File: config.mk
export PLATFORM = asap7
export DESIGN_NAME = pipelined_control_unit
export DESIGN_NICKNAME = d
export VERILOG_FILES = /design/src/rtl/ctrl_pkg.sv /design/src/rtl/mc_sequencer.sv /design/src/rtl/pipelined_control_unit.sv
export SDC_FILE = /design/constraint.sdc
export NUM_CORES = 1
export LEC_CHECK = 0
export ABC_AREA = 1
export BUFFER_PORTS_ARGS = -buffer_cell BUFx2_ASAP7_75t_R
export CORE_MARGIN = 1
export CORE_UTILIZATION = 61
export CORNER = TC
export CTS_CLUSTER_SIZE = 10
export DETAILED_ROUTE_END_ITERATION = 10
export PLACE_DENSITY = 0.91
export SLEW_MARGIN = 20
export SYNTH_ARGS = -nofsm -noshare
export SYNTH_HDL_FRONTEND = slang
export SYNTH_SLANG_ARGS = --single-unit
File: constraint.sdc
# times in ps, capacitances in fF
create_clock -name clk -period 660 [get_ports clk]
set_input_delay 33 -clock clk [delete_from_list [all_inputs] [get_ports clk]]
set_output_delay 33 -clock clk [all_outputs]
set_load 2 [all_outputs]
File: src/rtl/ctrl_pkg.sv
// Shared decode vocabulary for the RV32IM control unit: ALU operation codes, base opcodes,
// the per-instruction control bundle and the multi-cycle op classification helpers.
package ctrl_pkg;

    typedef enum logic [4:0] {
        ALU_NOP    = 5'd0,
        ALU_ADD    = 5'd1,
        ALU_SUB    = 5'd2,
        ALU_XOR    = 5'd3,
        ALU_OR     = 5'd4,
        ALU_AND    = 5'd5,
        ALU_SLL    = 5'd6,
        ALU_SRL    = 5'd7,
        ALU_SLA    = 5'd8,
        ALU_SRA    = 5'd9,
        ALU_SLT    = 5'd10,
        ALU_SLTU   = 5'd11,
        ALU_AUI    = 5'd12,
        ALU_AUIPC  = 5'd13,
        ALU_MUL    = 5'd14,
        ALU_DIV    = 5'd15,
        ALU_MULH   = 5'd16,
        ALU_MULHSU = 5'd17,
        ALU_MULHU  = 5'd18,
        ALU_DIVU   = 5'd19,
        ALU_REM    = 5'd20,
        ALU_REMU   = 5'd21
    } alu_op_t;

    localparam logic [6:0] OPC_LOAD   = 7'b0000011;
    localparam logic [6:0] OPC_STORE  = 7'b0100011;
    localparam logic [6:0] OPC_OP_IMM = 7'b0010011;
    localparam logic [6:0] OPC_OP     = 7'b0110011;
    localparam logic [6:0] OPC_LUI    = 7'b0110111;
    localparam logic [6:0] OPC_AUIPC  = 7'b0010111;
    localparam logic [6:0] OPC_BRANCH = 7'b1100011;
    localparam logic [6:0] OPC_JAL    = 7'b1101111;
    localparam logic [6:0] OPC_JALR   = 7'b1100111;

    typedef struct packed {
        alu_op_t    alu_op;
        logic       reg_reg;
        logic       load;
        logic       store;
        logic       branch;
        logic       jump;
        logic       illegal;
        logic [4:0] rd;
    } ctrl_t;

    typedef enum logic {
        MC_IDLE,
        MC_BUSY
    } mc_state_t;

    function automatic logic is_mul(input alu_op_t op);
        return op inside {ALU_MUL, ALU_MULH, ALU_MULHSU, ALU_MULHU};
    endfunction

    function automatic logic is_div(input alu_op_t op);
        return op inside {ALU_DIV, ALU_DIVU, ALU_REM, ALU_REMU};
    endfunction

endpackage

File: src/rtl/mc_sequencer.sv
// Multi-cycle MUL/DIV sequencer: counts the EX occupancy of an M-extension op and
// signals when its result is ready; abort drops any operation in flight.
module mc_sequencer
    import ctrl_pkg::*;
#(
    parameter int MUL_LATENCY = 2,
    parameter int DIV_LATENCY = 32,
    parameter int CNT_W       = 6
) (
    input  logic clk,
    input  logic reset,
    input  logic start_mul,
    input  logic start_div,
    input  logic abort,
    output logic busy,
    output logic done
);

    localparam logic             MUL_ONE = (MUL_LATENCY == 1);
    localparam logic             DIV_ONE = (DIV_LATENCY == 1);
    localparam logic [CNT_W-1:0] MUL_CNT = CNT_W'(MUL_LATENCY - 1);
    localparam logic [CNT_W-1:0] DIV_CNT = CNT_W'(DIV_LATENCY - 1);

    mc_state_t        state;
    logic [CNT_W-1:0] cnt;
    logic             single;

    // Starts arrive on the handoff edge, so the op's first EX cycle already counts.
    always_ff @(posedge clk or negedge reset) begin
        if (!reset) begin
            state  <= MC_IDLE;
            cnt    <= '0;
            single <= 1'b0;
        end else if (abort) begin
            state  <= MC_IDLE;
            cnt    <= '0;
            single <= 1'b0;
        end else begin
            single <= 1'b0;
            if ((start_mul && MUL_ONE) || (start_div && DIV_ONE)) begin
                state  <= MC_IDLE;
                single <= 1'b1;
            end else if (start_mul) begin
                state <= MC_BUSY;
                cnt   <= MUL_CNT;
            end else if (start_div) begin
                state <= MC_BUSY;
                cnt   <= DIV_CNT;
            end else if (state == MC_BUSY) begin
                if (cnt == '0) begin
                    state <= MC_IDLE;
                end else begin
                    cnt <= cnt - CNT_W'(1);
                end
            end
        end
    end

    assign busy = (state == MC_BUSY);
    assign done = ~abort & (single | (busy && (cnt == '0)));

endmodule

File: src/rtl/pipelined_control_unit.sv
// RV32IM decode/control with EX/MEM/WB control pipeline and multi-cycle MUL/DIV stalling.
// Define BRANCH_JUMP_EN to decode BRANCH/JAL/JALR; otherwise they decode as illegal.
module pipelined_control_unit
    import ctrl_pkg::*;
#(
    parameter int ALU_OP_W    = 5,
    parameter int MUL_LATENCY = 2,
    parameter int DIV_LATENCY = 32,
    parameter int CNT_W       = 6
) (
    input  logic                clk,
    input  logic                reset,
    input  logic                id_valid,
    input  logic [31:0]         id_instr,
    output logic                id_ready,
    input  logic                stall_in,
    input  logic                flush,
    output logic                ex_valid,
    output logic [ALU_OP_W-1:0] ex_alu_op,
    output logic                ex_reg_reg,
    output logic                ex_branch,
    output logic                ex_jump,
    output logic [2:0]          ex_funct3,
    output logic                ex_illegal,
    output logic                ex_mc_done,
    output logic                mem_valid,
    output logic                mem_load,
    output logic                mem_store,
    output logic                wb_valid,
    output logic                wb_en,
    output logic [4:0]          wb_rd,
    output logic                mc_busy
);

    logic [6:0] opcode;
    logic [2:0] funct3;
    logic [6:0] funct7;
    ctrl_t      dec;
    logic       legal;
    logic       handoff;
    logic       unused_bits;

    assign opcode      = id_instr[6:0];
    assign funct3      = id_instr[14:12];
    assign funct7      = id_instr[31:25];
    assign unused_bits = ^id_instr[24:15];

    always_comb begin
        dec    = '0;
        dec.rd = id_instr[11:7];
        legal  = 1'b1;
        case (opcode)
            OPC_LOAD: begin
                dec.alu_op = ALU_ADD;
                dec.load   = 1'b1;
                legal      = !(funct3 inside {3'b011, 3'b110, 3'b111});
            end
            OPC_STORE: begin
                dec.alu_op = ALU_ADD;
                dec.store  = 1'b1;
                dec.rd     = '0;
                legal      = (funct3 < 3'b011);
            end
            OPC_OP_IMM: begin
                case (funct3)
                    3'b000: dec.alu_op = ALU_ADD;
                    3'b001: begin
                        dec.alu_op = ALU_SLL;
                        legal      = (funct7 == 7'h00);
                    end
                    3'b010: dec.alu_op = ALU_SLT;
                    3'b011: dec.alu_op = ALU_SLTU;
                    3'b100: dec.alu_op = ALU_XOR;
                    3'b101: begin
                        dec.alu_op = funct7[5] ? ALU_SRA : ALU_SRL;
                        legal      = ((funct7 & 7'b1011111) == 7'h00);
                    end
                    3'b110: dec.alu_op = ALU_OR;
                    default: dec.alu_op = ALU_AND;
                endcase
            end
            OPC_OP: begin
                dec.reg_reg = 1'b1;
                case ({funct7[5], funct7[0], funct3})
                    5'b00_000: dec.alu_op = ALU_ADD;
                    5'b00_001: dec.alu_op = ALU_SLL;
                    5'b00_010: dec.alu_op = ALU_SLT;
                    5'b00_011: dec.alu_op = ALU_SLTU;
                    5'b00_100: dec.alu_op = ALU_XOR;
                    5'b00_101: dec.alu_op = ALU_SRL;
                    5'b00_110: dec.alu_op = ALU_OR;
                    5'b00_111: dec.alu_op = ALU_AND;
                    5'b10_000: dec.alu_op = ALU_SUB;
                    5'b10_101: dec.alu_op = ALU_SRA;
                    5'b01_000: dec.alu_op = ALU_MUL;
                    5'b01_001: dec.alu_op = ALU_MULH;
                    5'b01_010: dec.alu_op = ALU_MULHSU;
                    5'b01_011: dec.alu_op = ALU_MULHU;
                    5'b01_100: dec.alu_op = ALU_DIV;
                    5'b01_101: dec.alu_op = ALU_DIVU;
                    5'b01_110: dec.alu_op = ALU_REM;
                    5'b01_111: dec.alu_op = ALU_REMU;
                    default:   legal      = 1'b0;
                endcase
                // The map key ignores funct7 bits other than [5] and [0]; those must be zero.
                if ((funct7 & 7'b1011110) != 7'h00) begin
                    legal = 1'b0;
                end
            end
            OPC_LUI:   dec.alu_op = ALU_AUI;
            OPC_AUIPC: dec.alu_op = ALU_AUIPC;
`ifdef BRANCH_JUMP_EN
            OPC_BRANCH: begin
                dec.alu_op  = ALU_SUB;
                dec.reg_reg = 1'b1;
                dec.branch  = 1'b1;
                dec.rd      = '0;
                legal       = !(funct3 inside {3'b010, 3'b011});
            end
            OPC_JAL: begin
                dec.alu_op = ALU_AUIPC;
                dec.jump   = 1'b1;
            end
            OPC_JALR: begin
                dec.alu_op = ALU_ADD;
                dec.jump   = 1'b1;
                legal      = (funct3 == 3'b000);
            end
`else
            OPC_BRANCH, OPC_JAL, OPC_JALR: legal = 1'b0;
`endif
            default: legal = 1'b0;
        endcase
        if (!legal || (id_instr[1:0] != 2'b11)) begin
            dec         = '0;
            dec.illegal = 1'b1;
        end
    end

    // EX advances exactly when ID may hand over; the sequencer holds it until done.
    assign id_ready = ~stall_in & ~(mc_busy & ~ex_mc_done);
    assign handoff  = id_valid & id_ready & ~flush;

    mc_sequencer #(
        .MUL_LATENCY (MUL_LATENCY),
        .DIV_LATENCY (DIV_LATENCY),
        .CNT_W       (CNT_W)
    ) u_mc_sequencer (
        .clk       (clk),
        .reset     (reset),
        .start_mul (handoff & is_mul(dec.alu_op)),
        .start_div (handoff & is_div(dec.alu_op)),
        .abort     (flush),
        .busy      (mc_busy),
        .done      (ex_mc_done)
    );

    ctrl_t      ex_ctrl;
    logic       mem_illegal;
    logic       mem_branch;
    logic [4:0] mem_rd;

    always_ff @(posedge clk or negedge reset) begin
        if (!reset) begin
            ex_valid  <= 1'b0;
            ex_ctrl   <= '0;
            ex_funct3 <= '0;
        end else if (flush) begin
            ex_valid  <= 1'b0;
            ex_ctrl   <= '0;
            ex_funct3 <= '0;
        end else if (id_ready) begin
            ex_valid  <= id_valid;
            ex_ctrl   <= id_valid ? dec : '0;
            ex_funct3 <= id_valid ? funct3 : 3'b000;
        end
    end

    // A held or flushed EX feeds a bubble forward rather than duplicating or leaking its op.
    always_ff @(posedge clk or negedge reset) begin
        if (!reset) begin
            mem_valid   <= 1'b0;
            mem_load    <= 1'b0;
            mem_store   <= 1'b0;
            mem_illegal <= 1'b0;
            mem_branch  <= 1'b0;
            mem_rd      <= '0;
        end else if (id_ready && !flush) begin
            mem_valid   <= ex_valid;
            mem_load    <= ex_ctrl.load;
            mem_store   <= ex_ctrl.store;
            mem_illegal <= ex_ctrl.illegal;
            mem_branch  <= ex_ctrl.branch;
            mem_rd      <= ex_ctrl.rd;
        end else begin
            mem_valid   <= 1'b0;
            mem_load    <= 1'b0;
            mem_store   <= 1'b0;
            mem_illegal <= 1'b0;
            mem_branch  <= 1'b0;
            mem_rd      <= '0;
        end
    end

    always_ff @(posedge clk or negedge reset) begin
        if (!reset) begin
            wb_valid <= 1'b0;
            wb_en    <= 1'b0;
            wb_rd    <= '0;
        end else begin
            wb_valid <= mem_valid;
            wb_en    <= mem_valid & ~mem_illegal & ~mem_store & ~mem_branch & (mem_rd != 5'd0);
            wb_rd    <= mem_rd;
        end
    end

    assign ex_alu_op  = ALU_OP_W'(ex_ctrl.alu_op);
    assign ex_reg_reg = ex_ctrl.reg_reg;
    assign ex_illegal = ex_ctrl.illegal;

`ifdef BRANCH_JUMP_EN
    assign ex_branch = ex_ctrl.branch;
    assign ex_jump   = ex_ctrl.jump;
`else
    logic unused_jump;
    assign ex_branch   = 1'b0;
    assign ex_jump     = 1'b0;
    assign unused_jump = ex_ctrl.jump;
`endif

endmodule

# After elaboration in Yosys (flattened, before gate mapping)
# Cells that the tools add are included.
dict set report totals {
  regBits 43
  out_inout_bits 26
  inputBits 37
}
dict set report classes {
  magnitude_cmp 1
  reduce_logical 22
  add_sub_neg 1
  muxes 37
  n_bitwise 18
  n_eq_ne 40
}
# cell n
set ops {}
lappend ops {{$pmux W5 S18} 1}
lappend ops {{$mux W16} 4}
lappend ops {{$eq A5 B4 Y1 const B} 10}
lappend ops {{$eq A5 B5 Y1 const B} 8}
lappend ops {{$mux W6} 5}
lappend ops {{$pmux W4 S7} 1}
lappend ops {{$pmux W5 S5} 1}
lappend ops {{$eq A7 B6 Y1 const B} 3}
lappend ops {{$eq A5 B3 Y1 const B} 4}
lappend ops {{$reduce_or A18 Y1} 1}
lappend ops {{$mux W1} 17}
lappend ops {{$eq A7 B5 Y1 const B} 2}
lappend ops {{$logic_not A7 Y1} 2}
lappend ops {{$eq A3 B3 Y1 const B} 4}
lappend ops {{$reduce_bool A4 Y1} 3}
lappend ops {{$and A1 B1 Y1} 11}
lappend ops {{$eq A5 B2 Y1 const B} 2}
lappend ops {{$mux W5} 2}
lappend ops {{$mux W3} 3}
lappend ops {{$eq A7 B2 Y1 const B} 1}
lappend ops {{$not A1 Y1} 7}
lappend ops {{$reduce_bool A7 Y1} 1}
lappend ops {{$eq A3 B2 Y1 const B} 2}
lappend ops {{$logic_not A6 Y1} 1}
lappend ops {{19 further kinds} 23}

# Depth between registers and ports, before layout
# Gate-level depths: netlist of the first run.
dict set report logic_depth {
  depth_word 14
  ltp_mapped 16
}

# By module
# From an unflattened synthesis of the first run, not the netlist that was laid out.
dict set report unflattened {
  hier_cells 331
  hier_area_um2 42.267
}
# mod instances cells_each seq_area_each_um2 area_each_um2
set by_module_without_submodules {}
lappend by_module_without_submodules {pipelined_control_unit 1 266 12.889 34.219}
lappend by_module_without_submodules {mc_sequencer 1 65 2.654 8.048}

# Worst setup path after synthesis of the first run
# Ideal clock, no wire load.
dict set report synth_timing {
  path_kind {flip-flop to flip-flop}
  startpoint {reg u_mc_sequencer.cnt[1]}
  endpoint {reg u_mc_sequencer.cnt[3]}
  synth_period_minus_slack_ps 374.5
  setup_time_ps 28.6
  setup_slack_ps 285.5
  stages_incl_launch_ff 12
  t_arrival_ps 345.8
  t_required_ps 631.4
  n_path_buf 0
  path_cell_list {DFFASRHQNx1 > NAND2x1 > NOR3x1 > NAND3x1 > OAI21x1 > NAND3x1 > NOR3x1 > AOI21x1 > NAND3x2 > NOR2x2 > INVx2 > OAI21x1}
}
dict set report synth_between {
  elab_chain_cells 13
  elab_cells_between_ends 20
  cone_classes {add/sub: 1; eq/ne: 1; mux: 5; bitwise: 9; reduce/logical: 4}
}
# element line_no
set synth_rtl {}
lappend synth_rtl {{start: declaration} mc_sequencer.sv:25} ;# logic [CNT_W-1:0] cnt;
lappend synth_rtl {{start signal: assignment} mc_sequencer.sv:53} ;# cnt <= cnt - CNT_W'(1);
lappend synth_rtl {{$logic_not A6 Y1} {mc_sequencer.sv:50, mc_sequencer.sv:60}}
lappend synth_rtl {{$logic_and A1 B1 Y1} mc_sequencer.sv:60} ;# assign done = ~abort & (single | (busy && (cnt == '0)));
lappend synth_rtl {{$and A1 B1 Y1} mc_sequencer.sv:60}
lappend synth_rtl {{$not A1 Y1} pipelined_control_unit.sv:141} ;# assign id_ready = ~stall_in & ~(mc_busy & ~ex_mc_done);
lappend synth_rtl {{$and A1 B1 Y1} pipelined_control_unit.sv:141}
lappend synth_rtl {{$not A1 Y1} pipelined_control_unit.sv:141}
lappend synth_rtl {{$and A1 B1 Y1} pipelined_control_unit.sv:141}
lappend synth_rtl {{$and A1 B1 Y1 (2 in a row)} pipelined_control_unit.sv:142} ;# assign handoff = id_valid & id_ready & ~flush;
lappend synth_rtl {{$and A1 B1 Y1} pipelined_control_unit.sv:152} ;# .start_div (handoff & is_div(dec.alu_op)),
lappend synth_rtl {{$mux W6} mc_sequencer.sv:46} ;# end else if (start_div) begin
lappend synth_rtl {{$mux W6} mc_sequencer.sv:43} ;# end else if (start_mul) begin
lappend synth_rtl {{$mux W6} mc_sequencer.sv:34} ;# end else if (abort) begin
# Parallel ways exist; a longest one is shown, timed or not. The select of a mux whose other input is x is not followed.
# A chain may end at the register's enable or synchronous reset.

# Final worst setup path of the first run
dict set report layout_timing {
  startpoint {reg u_mc_sequencer.cnt[1]}
  endpoint {reg u_mc_sequencer.cnt[2]}
}
# The elaborated chain is that of the path after synthesis.

==> summary.txt, run 1 <==
Outcome
  • Status: finished, final reports clean

Critical path
  • Reg-to-reg critical path startpoint: u_mc_sequencer.cnt[1]$_DFFE_PN0P_
  • FF-to-FF path depth: 11
  • Startpoint Class: flip-flop
  • Critical Path RT: 702 ps
  • CP Capture Type: flip-flop
  • CP cell instances: NAND2x1 -> NOR3x1 -> NAND3x1 -> OAI21x1 -> NAND3x1 -> NOR3x1 -> AOI21x1 -> NAND3x2 -> NOR2x2 -> INVx2 -> OAI21x1
  • CP bufs+invs: 1
  • Critical-path maximum fanout: 5
  • Largest delay share family, worst path: simple AND/OR/NAND/NOR gates
  • R2R Path End: u_mc_sequencer.cnt[2]$_DFFE_PN0P_
  • CP max-delay cell: DFFASRHQNx1
  • Worst R2R Setup Slack: around 260 ps
  • Crit path arrival time: about 440 ps
  • Crit path kind: flip-flop to flip-flop
  • Crit path largest cell delay: 87 ps

Layout
  • Biggest register: ex_ctrl
  • NumNets Final: 430
  • Ant. Diodes: 0
  • Area growth, synth to finish: 17.1%
  • Layout cell share with drive strength beyond 1: 0.289
  • Max FFs per register: 7
  • Top flop regs: ex_ctrl x7, u_mc_sequencer.cnt x6

CTS
  • Clock latency on the worst-skew pair: slightly below 60 ps
  • CTS Root Cell: BUFx2
  • Cts bufs inserted: 5
  • TritonCTS clock tree: built
  • Bufs on Longest Clock Path: 2
  • Clock Pin Slew Worst Setup and Hold Paths: roughly 45 ps
  • Sink Count: just over 40
  • H-tree levels: 2
  • Post-CTS Setup Bufs: 0

Logic synthesis
  • Mapped Cells: ~300
  • Mean Syn Cell Area: approximately 0.13 um2
  • Adder-cell share of the synthesized area: 0
  • Post-synthesis xor/xnor area fraction: 0.0237
  • Sequential-to-total area share from yosys stat: 0.382
  • Cell taking the most area after synthesis: DFFASRHQNx1
  • Synth cell count leaders: INVx1 (61), DFFASRHQNx1 (41), NOR2x1 (23), OAI21x1 (23), NAND2x1 (20)
  • Yosys warns: 1
  • Largest family of logic cells by synthesized area: simple AND/OR/NAND/NOR gates
  • Unique masters post-synth: 36
  • Top cells by area, synth: DFFASRHQNx1 (38%), OAI21x1 (6.6%), INVx1 (6.6%)
  • Simple logic cell fraction of the synthesized area: 0.275
  • Synth Register Bits: 41
  • Most common cell in the netlist: INVx1
  • Main flop type after synthesis: DFFASRHQNx1
  • Post-synth ARST share: 1.00
  • Synth top area share: 0.382
  • Cell Area, Synth: slightly above 40 um2
  • Compound-Gate Fraction of Synth Area: 0.198

Power
  • Sw Share: 0.431
  • Pwr Total: 120 uW
  • Pint: roughly 68 uW
  • Worst VDD drop: about 0.00075 V
  • Net Sw Power: between 50 and 60 uW
  • PD cells: 2510 nW/um2
  • Logic pwr share: 0.298
  • Sequential Power Share: 0.383
  • Lkg Pwr: 32.0 nW
  • Clk pwr share: 0.320

Placed design
  • HPWL after detailed placement: around 570 um
  • IO Port Bufs: 50
  • Final GP Congestion: just under 0.6

Timing
  • Final Hold Fails: 0
  • Tcrit/Tclk final: 0.609
  • Fin Setup TNS: 0 ps
  • Slew margin rel.: 0.455
  • RSZ-0062 raised after global routing: false
  • Fin. max-slew vios: 0
  • Worst slew pin tran: approximately 170 ps
  • Worst Clk Skew: slightly above 7 ps
  • Worst Hold Margin: between 0.8 and 0.9 ps
  • Setup-failing EPs final: 0
  • Post-route minimum period: 402 ps
  • Fmax: 2.49 GHz

Detailed routing
  • DR WL/cell: about 1.5 um
  • First-pass detailed-route iteration total: 3
  • M2 WL: roughly 210 um
  • DRC Markers: 0
  • ANT nets after route: 0
  • M3 wire len: roughly 370 um
  • Routed wire length: roughly 680 um
  • DR top layer: M5
  • DRT iter0 DRCs: 52
  • Post-DR vias/cell: 6.16
  • M4 wire length: 61 um
  • Vias: between 2000 and 3000

Floorplan
  • Core area: 63.4 um2
  • Die height: just over 10 um
  • I/O pin count: 63
  • Starting Density: 0.641
  • Die X: 10.2 um
  • Die area: around 100 um2
  • Num rows: 29

GRT
  • Number of global-route vias before repair: 2782
  • Total track usage: 0.0878
  • First-pass GRT wire length: roughly 1200 um
  • Global route overflow: 0
  • Largest net degree at the start of global routing: between 40 and 50

Flow run
  • Max_cap viols: 0

Hold path
  • Hold Path Class: input port to async pin
==> routing by layer <==
| metal | up-vias | GRT usage |
|---|---|---|
| M1 | 1094 | - |
| M2 | 1503 | 0.171 |
| M3 | 152 | 0.198 |
| M4 | 34 | 0.0185 |
| M5 | 0 | 0.0378 |
| M6 | 0 | 0 |
| M7 | - | 0 |
==> cell usage in the layout (no fill, tap or decap), drive strengths merged, types with 2 or more instances in the layout <==
cell type   n
INV        76
BUF        62
DFFASRHQN  41
TIEHI      41
NOR2       29
NAND2      26
OAI21      23
AO32       17
AND2       15
NAND3      13
AOI21      12
AO21        7
NOR3        6
AND3        5
AOI211      5
XOR2        4
OR3         3
XNOR2       2
TIELO       2
==> worst max-delay path by stage <==
stage | startpoint | end | slack [ps] | depth (start not counted)
finish | u_mc_sequencer.cnt[1]$_DFFE_PN0P_ | u_mc_sequencer.cnt[2]$_DFFE_PN0P_ | 258 | 11
global route | u_mc_sequencer.cnt[1]$_DFFE_PN0P_ | u_mc_sequencer.cnt[3]$_DFFE_PN0P_ | 244 | 11
CTS | u_mc_sequencer.cnt[1]$_DFFE_PN0P_ | u_mc_sequencer.cnt[2]$_DFFE_PN0P_ | 258 | 11
global placement | id_instr[14] | u_mc_sequencer.cnt[3]$_DFFE_PN0P_ | 263 | 13
detailed placement | id_instr[14] | u_mc_sequencer.cnt[3]$_DFFE_PN0P_ | 259 | 13
floorplan | u_mc_sequencer.cnt[1]$_DFFE_PN0P_ | u_mc_sequencer.cnt[3]$_DFFE_PN0P_ | 286 | 11
==> power groups by stage <==
| stage | combinational (mW) | sequential [mW] | clock, mW |
|---|---|---|---|
| 2_1_floorplan | 0.0285 | 0.0472 | 0 |
| 3_3_place_gp | 0.0341 | 0.0474 | 0 |
| 3_5_place_dp | 0.0346 | 0.0474 | 0 |
| 4_1_cts | 0.0355 | 0.0457 | 0.0382 |
| 5_1_grt | 0.0377 | 0.0458 | 0.0401 |
| 6_report | 0.0356 | 0.0457 | 0.0382 |
==> what timing repair did <==
action,4_1_cts,5_1_grt
resized for setup,0,0
hold buffers,7,0
endpoints found under the hold margin,10,0
==> cell type report <==
type | instances | area (um2)
Inverter | 73 | 3.46
Clock inverter | 3 | 0.321
Clock buffer | 5 | 0.365
Fill cell | 315 | 15.8
Sequential cell | 41 | 15.5
Tie cell | 43 | 1.88
Multi-Input combinational cell | 172 | 20.2
Tap cell | 58 | 1.69
Timing Repair Buffer | 57 | 4.16
==> cell families after synthesis <==
family / after synthesis
xor+xnor: 6
compound gates: 67
other cells: 2
buf+inv: 87
flops: 41
simple gates: 99
==> through the flow <==
stage | area [um2] | cells | util | worst slack, ps
2_1_floorplan | 42.4 | 343 | - | 286
3_3_place_gp | 46.4 | 437 | 0.732 | 263
3_5_place_dp | 46.4 | 437 | 0.732 | 259
4_1_cts | 47.6 | 452 | 0.751 | 258
5_1_grt | 47.6 | 452 | 0.751 | 244
6_report | 47.6 | 452 | 0.751 | 258
No activity file was read; power rests on OpenSTA's default activity.
==> inputs of run 2 (changes only) <==
--- a/config.mk
+++ b/config.mk
@@ -8,11 +8,11 @@
 export ABC_AREA = 1
 export BUFFER_PORTS_ARGS = -buffer_cell BUFx2_ASAP7_75t_R
 export CORE_MARGIN = 1
-export CORE_UTILIZATION = 61
+export CORE_UTILIZATION = 56
 export CORNER = TC
 export CTS_CLUSTER_SIZE = 10
 export DETAILED_ROUTE_END_ITERATION = 10
-export PLACE_DENSITY = 0.91
+export PLACE_DENSITY = 0.85
 export SLEW_MARGIN = 20
 export SYNTH_ARGS = -nofsm -noshare
 export SYNTH_HDL_FRONTEND = slang
==> constraint.sdc (replaced) <==
# times in ps, capacitances in fF
create_clock -name clk -period 390 [get_ports clk]
set_input_delay 19.5 -clock clk [delete_from_list [all_inputs] [get_ports clk]]
set_output_delay 19.5 -clock clk [all_outputs]
set_load 2 [all_outputs]
==> run 2 against run 1 <==
Die area rose by 7.1%. Sequential power rose by 66%. Critical path type unchanged. Cell area grew 2.9%. Clock skew decreased by 1.6 ps. Combinational power grew 86%. Largest power group unchanged. Largest cell class unchanged.
==> summary.txt, run 2 (synthesis gave the netlist of run 1 again) <==
Layout
  • Area growth, synth to finish: 20.6%
  • NumNets Final: roughly 450
  • Commonest non-fill, non-tap cell in the layout: BUFx2
  • Ant. Diodes: 0
  • Layout cell share with drive strength beyond 1: 0.317
  • Fill cells: 395
  • Area of the multi-input gates: between 20 and 25 um2
  • Most frequent cells in the layout: BUFx2 (71), INVx1 (61), DFFASRHQNx1 (41), TIEHIx1 (41)
  • Biggest register: ex_ctrl
  • Reg area: between 15 and 20 um2
  • Top flop regs: ex_ctrl x7, u_mc_sequencer.cnt x6
  • Max FFs per register: 7

Detailed routing
  • First-pass detailed-route iteration total: 4
  • ANT nets after route: 0
  • M4 wire length: about 64 um
  • M2 WL: between 200 and 250 um
  • DRT iter0 DRCs: 70
  • Vias: about 2800
  • Post-DR vias/cell: 5.85
  • Routed wire length: between 600 and 700 um
  • DRC Markers: 0
  • M3 wire len: around 370 um
  • DR WL/cell: 1.45 um

Placed design
  • HPWL after detailed placement: 557 um
  • Final GP Congestion: ~0.55
  • IO Port Bufs: 50
  • Setup Slack @ Placement: 25.2 ps

Timing
  • Worst slew pin tran: 171 ps
  • Worst Clk Skew: approximately 5.5 ps
  • Setup WS post-layout: roughly 28 ps
  • Post-route minimum period: ~360 ps
  • Tcrit/Tclk final: 0.929
  • Fmax: around 2.8 GHz
  • Fin Setup TNS: 0 ps
  • RSZ-0062 raised after global routing: false
  • Setup-failing EPs final: 0
  • Slew margin rel.: 0.466
  • Fin. max-slew vios: 0
  • Final Hold Fails: 0

CTS
  • Bufs on Longest Clock Path: 2
  • H-tree levels: 2
  • Cts bufs inserted: 5
  • Clock latency on the worst-skew pair: roughly 57 ps
  • Sink Count: around 40
  • Post_cts resized: 0
  • Clock Pin Slew Worst Setup and Hold Paths: approximately 44 ps
  • TritonCTS clock tree: built
  • Post-CTS Setup Bufs: 0
  • CTS Root Cell: BUFx2

Outcome
  • Status: finished, final reports clean

Floorplan
  • Core area: approximately 70 um2
  • I/O pin count: 63
  • Num rows: 31
  • Starting Density: 0.573
  • Die X: around 11 um
  • Die height: 10.5 um
  • Die area: between 100 and 150 um2

Critical path
  • Critical Path RT: 431 ps
  • Crit path arrival time: 404 ps
  • Crit path kind: flip-flop to flip-flop
  • Critical-path maximum fanout: 5
  • CP Capture Type: flip-flop
  • Startpoint Class: flip-flop

GRT
  • Total track usage: 0.0803
  • First-pass GRT wire length: roughly 1200 um
  • Largest net degree at the start of global routing: 42
  • Global route overflow: 0
  • Number of global-route vias before repair: approximately 2700

Power
  • Sequential Power Share: 0.366
  • Clk pwr share: 0.314
  • Pwr Total: just over 200 uW
  • Sw Share: 0.428
  • Net Sw Power: 88.7 uW
  • PD cells: roughly 4200 nW/um2
  • Pint: about 120 uW
  • Worst VDD drop: 0.00140 V
  • Logic pwr share: 0.319
  • Lkg Pwr: 33.6 nW

Flow run
  • Max_cap viols: 0

Hold path
  • Hold Path Class: input port to flip-flop
[run 2: cell types whose count changed in the layout (fill, tap and decap cells not counted), sizes merged]
cell / change
BUF: +16
[run 2: area by class of cell]
| cell class | instances | share of cell area |
|---|---|---|
| clock buffer | 5 | 0.00744 |
| clock inverter | 3 | 0.00655 |
| inverter | 73 | 0.0705 |
| multi-input combinational | 172 | 0.412 |
| sequential | 41 | 0.317 |
| tap | 62 | 0.0369 |
| tie | 43 | 0.0384 |
| timing repair buffer | 73 | 0.111 |
[run 2: power groups by stage]
stage          combinational [mW]  sequential [mW]  clock, mW
2_1_floorplan              0.0483           0.0798          0
3_3_place_gp               0.0623           0.0788          0
3_5_place_dp               0.0633           0.0789          0
4_1_cts                    0.0659           0.0760     0.0654
5_1_grt                    0.0699           0.0761     0.0689
6_report                   0.0662           0.0760     0.0652
[run 2: metrics by stage]
| step | instances | util | cell area (um2) | hold slack (ps) |
|---|---|---|---|---|
| after floorplan | 343 | - | 42.4 | -1.66 |
| after global placement | 448 | 0.664 | 47.2 | 46.2 |
| after detailed placement | 448 | 0.664 | 47.2 | 46.6 |
| after CTS | 470 | 0.689 | 48.9 | 1.26 |
| after global routing | 472 | 0.691 | 49.0 | 1.39 |
| final | 472 | 0.691 | 49.0 | 3.48 |
[run 2: worst paths after layout]
path | to | depth (start not counted) | from | slack (ps)
min reg2reg | wb_rd[3]$_DFF_PN0_ | 1 | mem_rd[3]$_DFF_PN0_ | 46
min | ex_funct3[1]$_DFFE_PN0P_ | 2 | id_instr[13] | 3
min in group asynchronous | ex_funct3[2]$_DFFE_PN0P_ | 2 | reset | 4
max in group asynchronous | u_mc_sequencer.cnt[4]$_DFFE_PN0P_ | 2 | reset | 349
max | u_mc_sequencer.cnt[4]$_DFFE_PN0P_ | 11 | u_mc_sequencer.cnt[3]$_DFFE_PN0P_ | 28
max reg2reg | u_mc_sequencer.cnt[4]$_DFFE_PN0P_ | 11 | u_mc_sequencer.cnt[3]$_DFFE_PN0P_ | 28
[run 2: critical path, stage by stage, from the launching register on]
cell         delay (ps)
DFFASRHQNx1          70
INVx1                24
NOR3x1               27
NAND3x1              24
OAI21x1              20
NAND3x1              36
NOR3x1               39
AOI21x1              34
NAND3x2              24
NOR2x2               17
INVx2                15
OAI21x1              14
[run 2: repair_timing]
| item | 4_1_cts | 5_1_grt |
|---|---|---|
| setup endpoints to repair | 0 | 0 |
| hold buffers | 14 | 2 |
| hold endpoints to repair | 56 | 5 |
[run 2: per-layer routing]
| layer | global-route usage | vias to the layer above | share of wire |
|---|---|---|---|
| M1 | - | 1126 | - |
| M2 | 0.166 | 1469 | 0.33 |
| M3 | 0.173 | 137 | 0.54 |
| M4 | 0.0228 | 28 | 0.094 |
| M5 | 0.0279 | 0 | 0.040 |
| M6 | 0 | 0 | 0 |
| M7 | 0 | - | 0 |
==> inputs of run 3 (changes only) <==
--- a/config.mk
+++ b/config.mk
@@ -7,6 +7,7 @@
 export LEC_CHECK = 0
 export ABC_AREA = 1
 export BUFFER_PORTS_ARGS = -buffer_cell BUFx2_ASAP7_75t_R
+export CORE_ASPECT_RATIO = 0.7
 export CORE_MARGIN = 1
 export CORE_UTILIZATION = 56
 export CORNER = TC
==> run 3 against run 2 <==
Largest power group unchanged. Combinational power shrank 1%. Flip-flop and latch count unchanged. Critical endpoint unchanged. Critical path depth did not move. Final cell count decreased by 2.3%. Clock power barely moved. Die area up 0.50%. Highest routed layer unchanged. Maximum frequency is essentially flat. Sequential share of layout area increased by 0.11 points. Utilization decreased by 0.54 points.
==> summary.txt, run 3 (synthesis gave the netlist of run 1 again) <==
Layout
  • Area growth, synth to finish: 20.1%
  • Max FFs per register: 7
  • Commonest non-fill, non-tap cell in the layout: BUFx2
  • Most frequent cells in the layout: BUFx2 (70), INVx1 (61), DFFASRHQNx1 (41), TIEHIx1 (41)
  • Biggest register: ex_ctrl
  • Layout cell share with drive strength beyond 1: 0.315
  • Non-Filler Instances: around 460
  • Top flop regs: ex_ctrl x7, u_mc_sequencer.cnt x6
  • NumNets Final: between 400 and 500
  • Ant. Diodes: 0

GRT
  • Largest net degree at the start of global routing: 42
  • Global route overflow: 0
  • First-pass GRT wire length: around 1200 um
  • Number of global-route vias before repair: between 2000 and 3000
  • Total track usage: 0.0790

Timing
  • Setup WS post-layout: 27.9 ps
  • Tcrit/Tclk final: 0.928
  • RSZ-0062 raised after global routing: false
  • Worst slew pin tran: between 150 and 200 ps
  • Fmax: between 2 and 3 GHz
  • Worst Clk Skew: 7.56 ps
  • Fin Setup TNS: 0 ps
  • Fin. max-slew vios: 0
  • Slew margin rel.: 0.432
  • Final Hold Fails: 0
  • Setup-failing EPs final: 0
  • Post-route minimum period: ~360 ps

Critical path
  • Crit path arrival time: around 410 ps
  • Worst R2R Setup Slack: 28 ps
  • CP Capture Type: flip-flop
  • Critical-path maximum fanout: 5
  • Worst path depth: 11
  • Crit path kind: flip-flop to flip-flop
  • Crit path largest cell delay: 72 ps
  • CP max-delay cell: DFFASRHQNx1
  • Largest delay share family, worst path: simple AND/OR/NAND/NOR gates
  • Startpoint Class: flip-flop
  • FF-to-FF path depth: 11
  • CP bufs+invs: 1
  • Critical Path RT: between 400 and 500 ps
  • CP cell instances: NAND2x1 -> NOR3x1 -> NAND3x1 -> OAI21x1 -> NAND3x1 -> NOR3x1 -> AOI21x1 -> NAND3x2 -> NOR2x2 -> INVx2 -> OAI21x1

Hold path
  • Hold Path Class: input port to async pin

Placed design
  • IO Port Bufs: 50
  • Dpl cells: 438
  • HPWL after detailed placement: between 500 and 600 um
  • Final GP Congestion: 0.517
  • Setup Slack @ Placement: 25.6 ps

Floorplan
  • I/O pin count: 63
  • Die height: around 9.1 um
  • Num rows: 26
  • Core area: 71.3 um2
  • Starting Density: 0.570
  • Die X: about 12 um
  • Die area: approximately 110 um2

Power
  • Lkg Pwr: ~34 nW
  • Worst VDD drop: approximately 0.0017 V
  • PD cells: 4230 nW/um2

CTS
  • Sink Count: about 40
  • Clock latency on the worst-skew pair: 58 ps
  • Cts bufs inserted: 5
  • Post_cts resized: 0
  • H-tree levels: 2
  • TritonCTS clock tree: built
  • Clock Pin Slew Worst Setup and Hold Paths: around 46 ps
  • CTS Root Cell: BUFx2
  • Bufs on Longest Clock Path: 2

Detailed routing
  • M2 WL: approximately 250 um
  • Routed wire length: about 680 um
  • ANT nets after route: 0
  • Post-DR vias/cell: slightly above 6
  • DRC Markers: 0
  • Vias: 2849
  • DR WL/cell: approximately 1.5 um
  • First-pass detailed-route iteration total: 3
  • M4 wire length: 82 um
  • M3 wire len: 326 um
  • DRT iter0 DRCs: 34

Flow run
  • Max_cap viols: 0

Outcome
  • Status: finished, final reports clean
-- run 3: final timing paths --
check	endpoint	startpoint
max in group asynchronous	ex_alu_op[4]$_DFFE_PN0P_	reset
min reg2reg	wb_rd[4]$_DFF_PN0_	mem_rd[4]$_DFF_PN0_
max	u_mc_sequencer.cnt[4]$_DFFE_PN0P_	u_mc_sequencer.cnt[1]$_DFFE_PN0P_
max reg2reg	u_mc_sequencer.cnt[4]$_DFFE_PN0P_	u_mc_sequencer.cnt[1]$_DFFE_PN0P_
min in group clk	ex_funct3[0]$_DFFE_PN0P_	id_valid
min	u_mc_sequencer.cnt[5]$_DFFE_PN0P_	reset
-- run 3: worst register-to-register path, stage by stage (launching register included) --
cell         delay (ps)
DFFASRHQNx1          72
NAND2x1              27
NOR3x1               23
NAND3x1              22
OAI21x1              20
NAND3x1              37
NOR3x1               40
AOI21x1              34
NAND3x2              25
NOR2x2               17
INVx2                16
OAI21x1              15
-- run 3: routing by layer --
layer  GRT usage  vias to the layer above  part of all wire
M1             -                     1125                 -
M2         0.184                     1526              0.36
M3         0.152                      172              0.48
M4        0.0247                       26              0.12
M5        0.0272                        0             0.032
M6             0                        0                 0
M7             0                        -                 0
-- run 3: stage by stage --
step	total power [mW]	util	hold WS [ps]	instance area (um2)
3_3_place_gp	0.141	0.658	46.2	46.9
3_5_place_dp	0.142	0.658	46.6	46.9
6_report	0.206	0.685	0.458	48.8
4_1_cts	0.207	0.685	1.18	48.8
5_1_grt	0.214	0.685	0.0477	48.8
2_1_floorplan	0.128	-	-1.66	42.4
-- run 3: area by class of cell --
cell class | instances | area, um2
Timing Repair Buffer | 72 | 5.35
Clock buffer | 5 | 0.365
Inverter | 73 | 3.46
Tap cell | 52 | 1.52
Clock inverter | 3 | 0.510
Sequential cell | 41 | 15.5
Tie cell | 43 | 1.88
Fill cell | 348 | 22.4
Multi-Input combinational cell | 172 | 20.2
-- run 3: timing repair --
action                    CTS  global route
hold endpoints to repair   56             0
setup buffers               0             0
hold buffers               15             0
-- run 3: power breakdown --
part           internal (mW)  total [mW]  switching (mW)
registers             0.0739      0.0759         0.00201
clock network         0.0181      0.0650          0.0468
logic                 0.0264      0.0655          0.0390
total                  0.118       0.206          0.0879
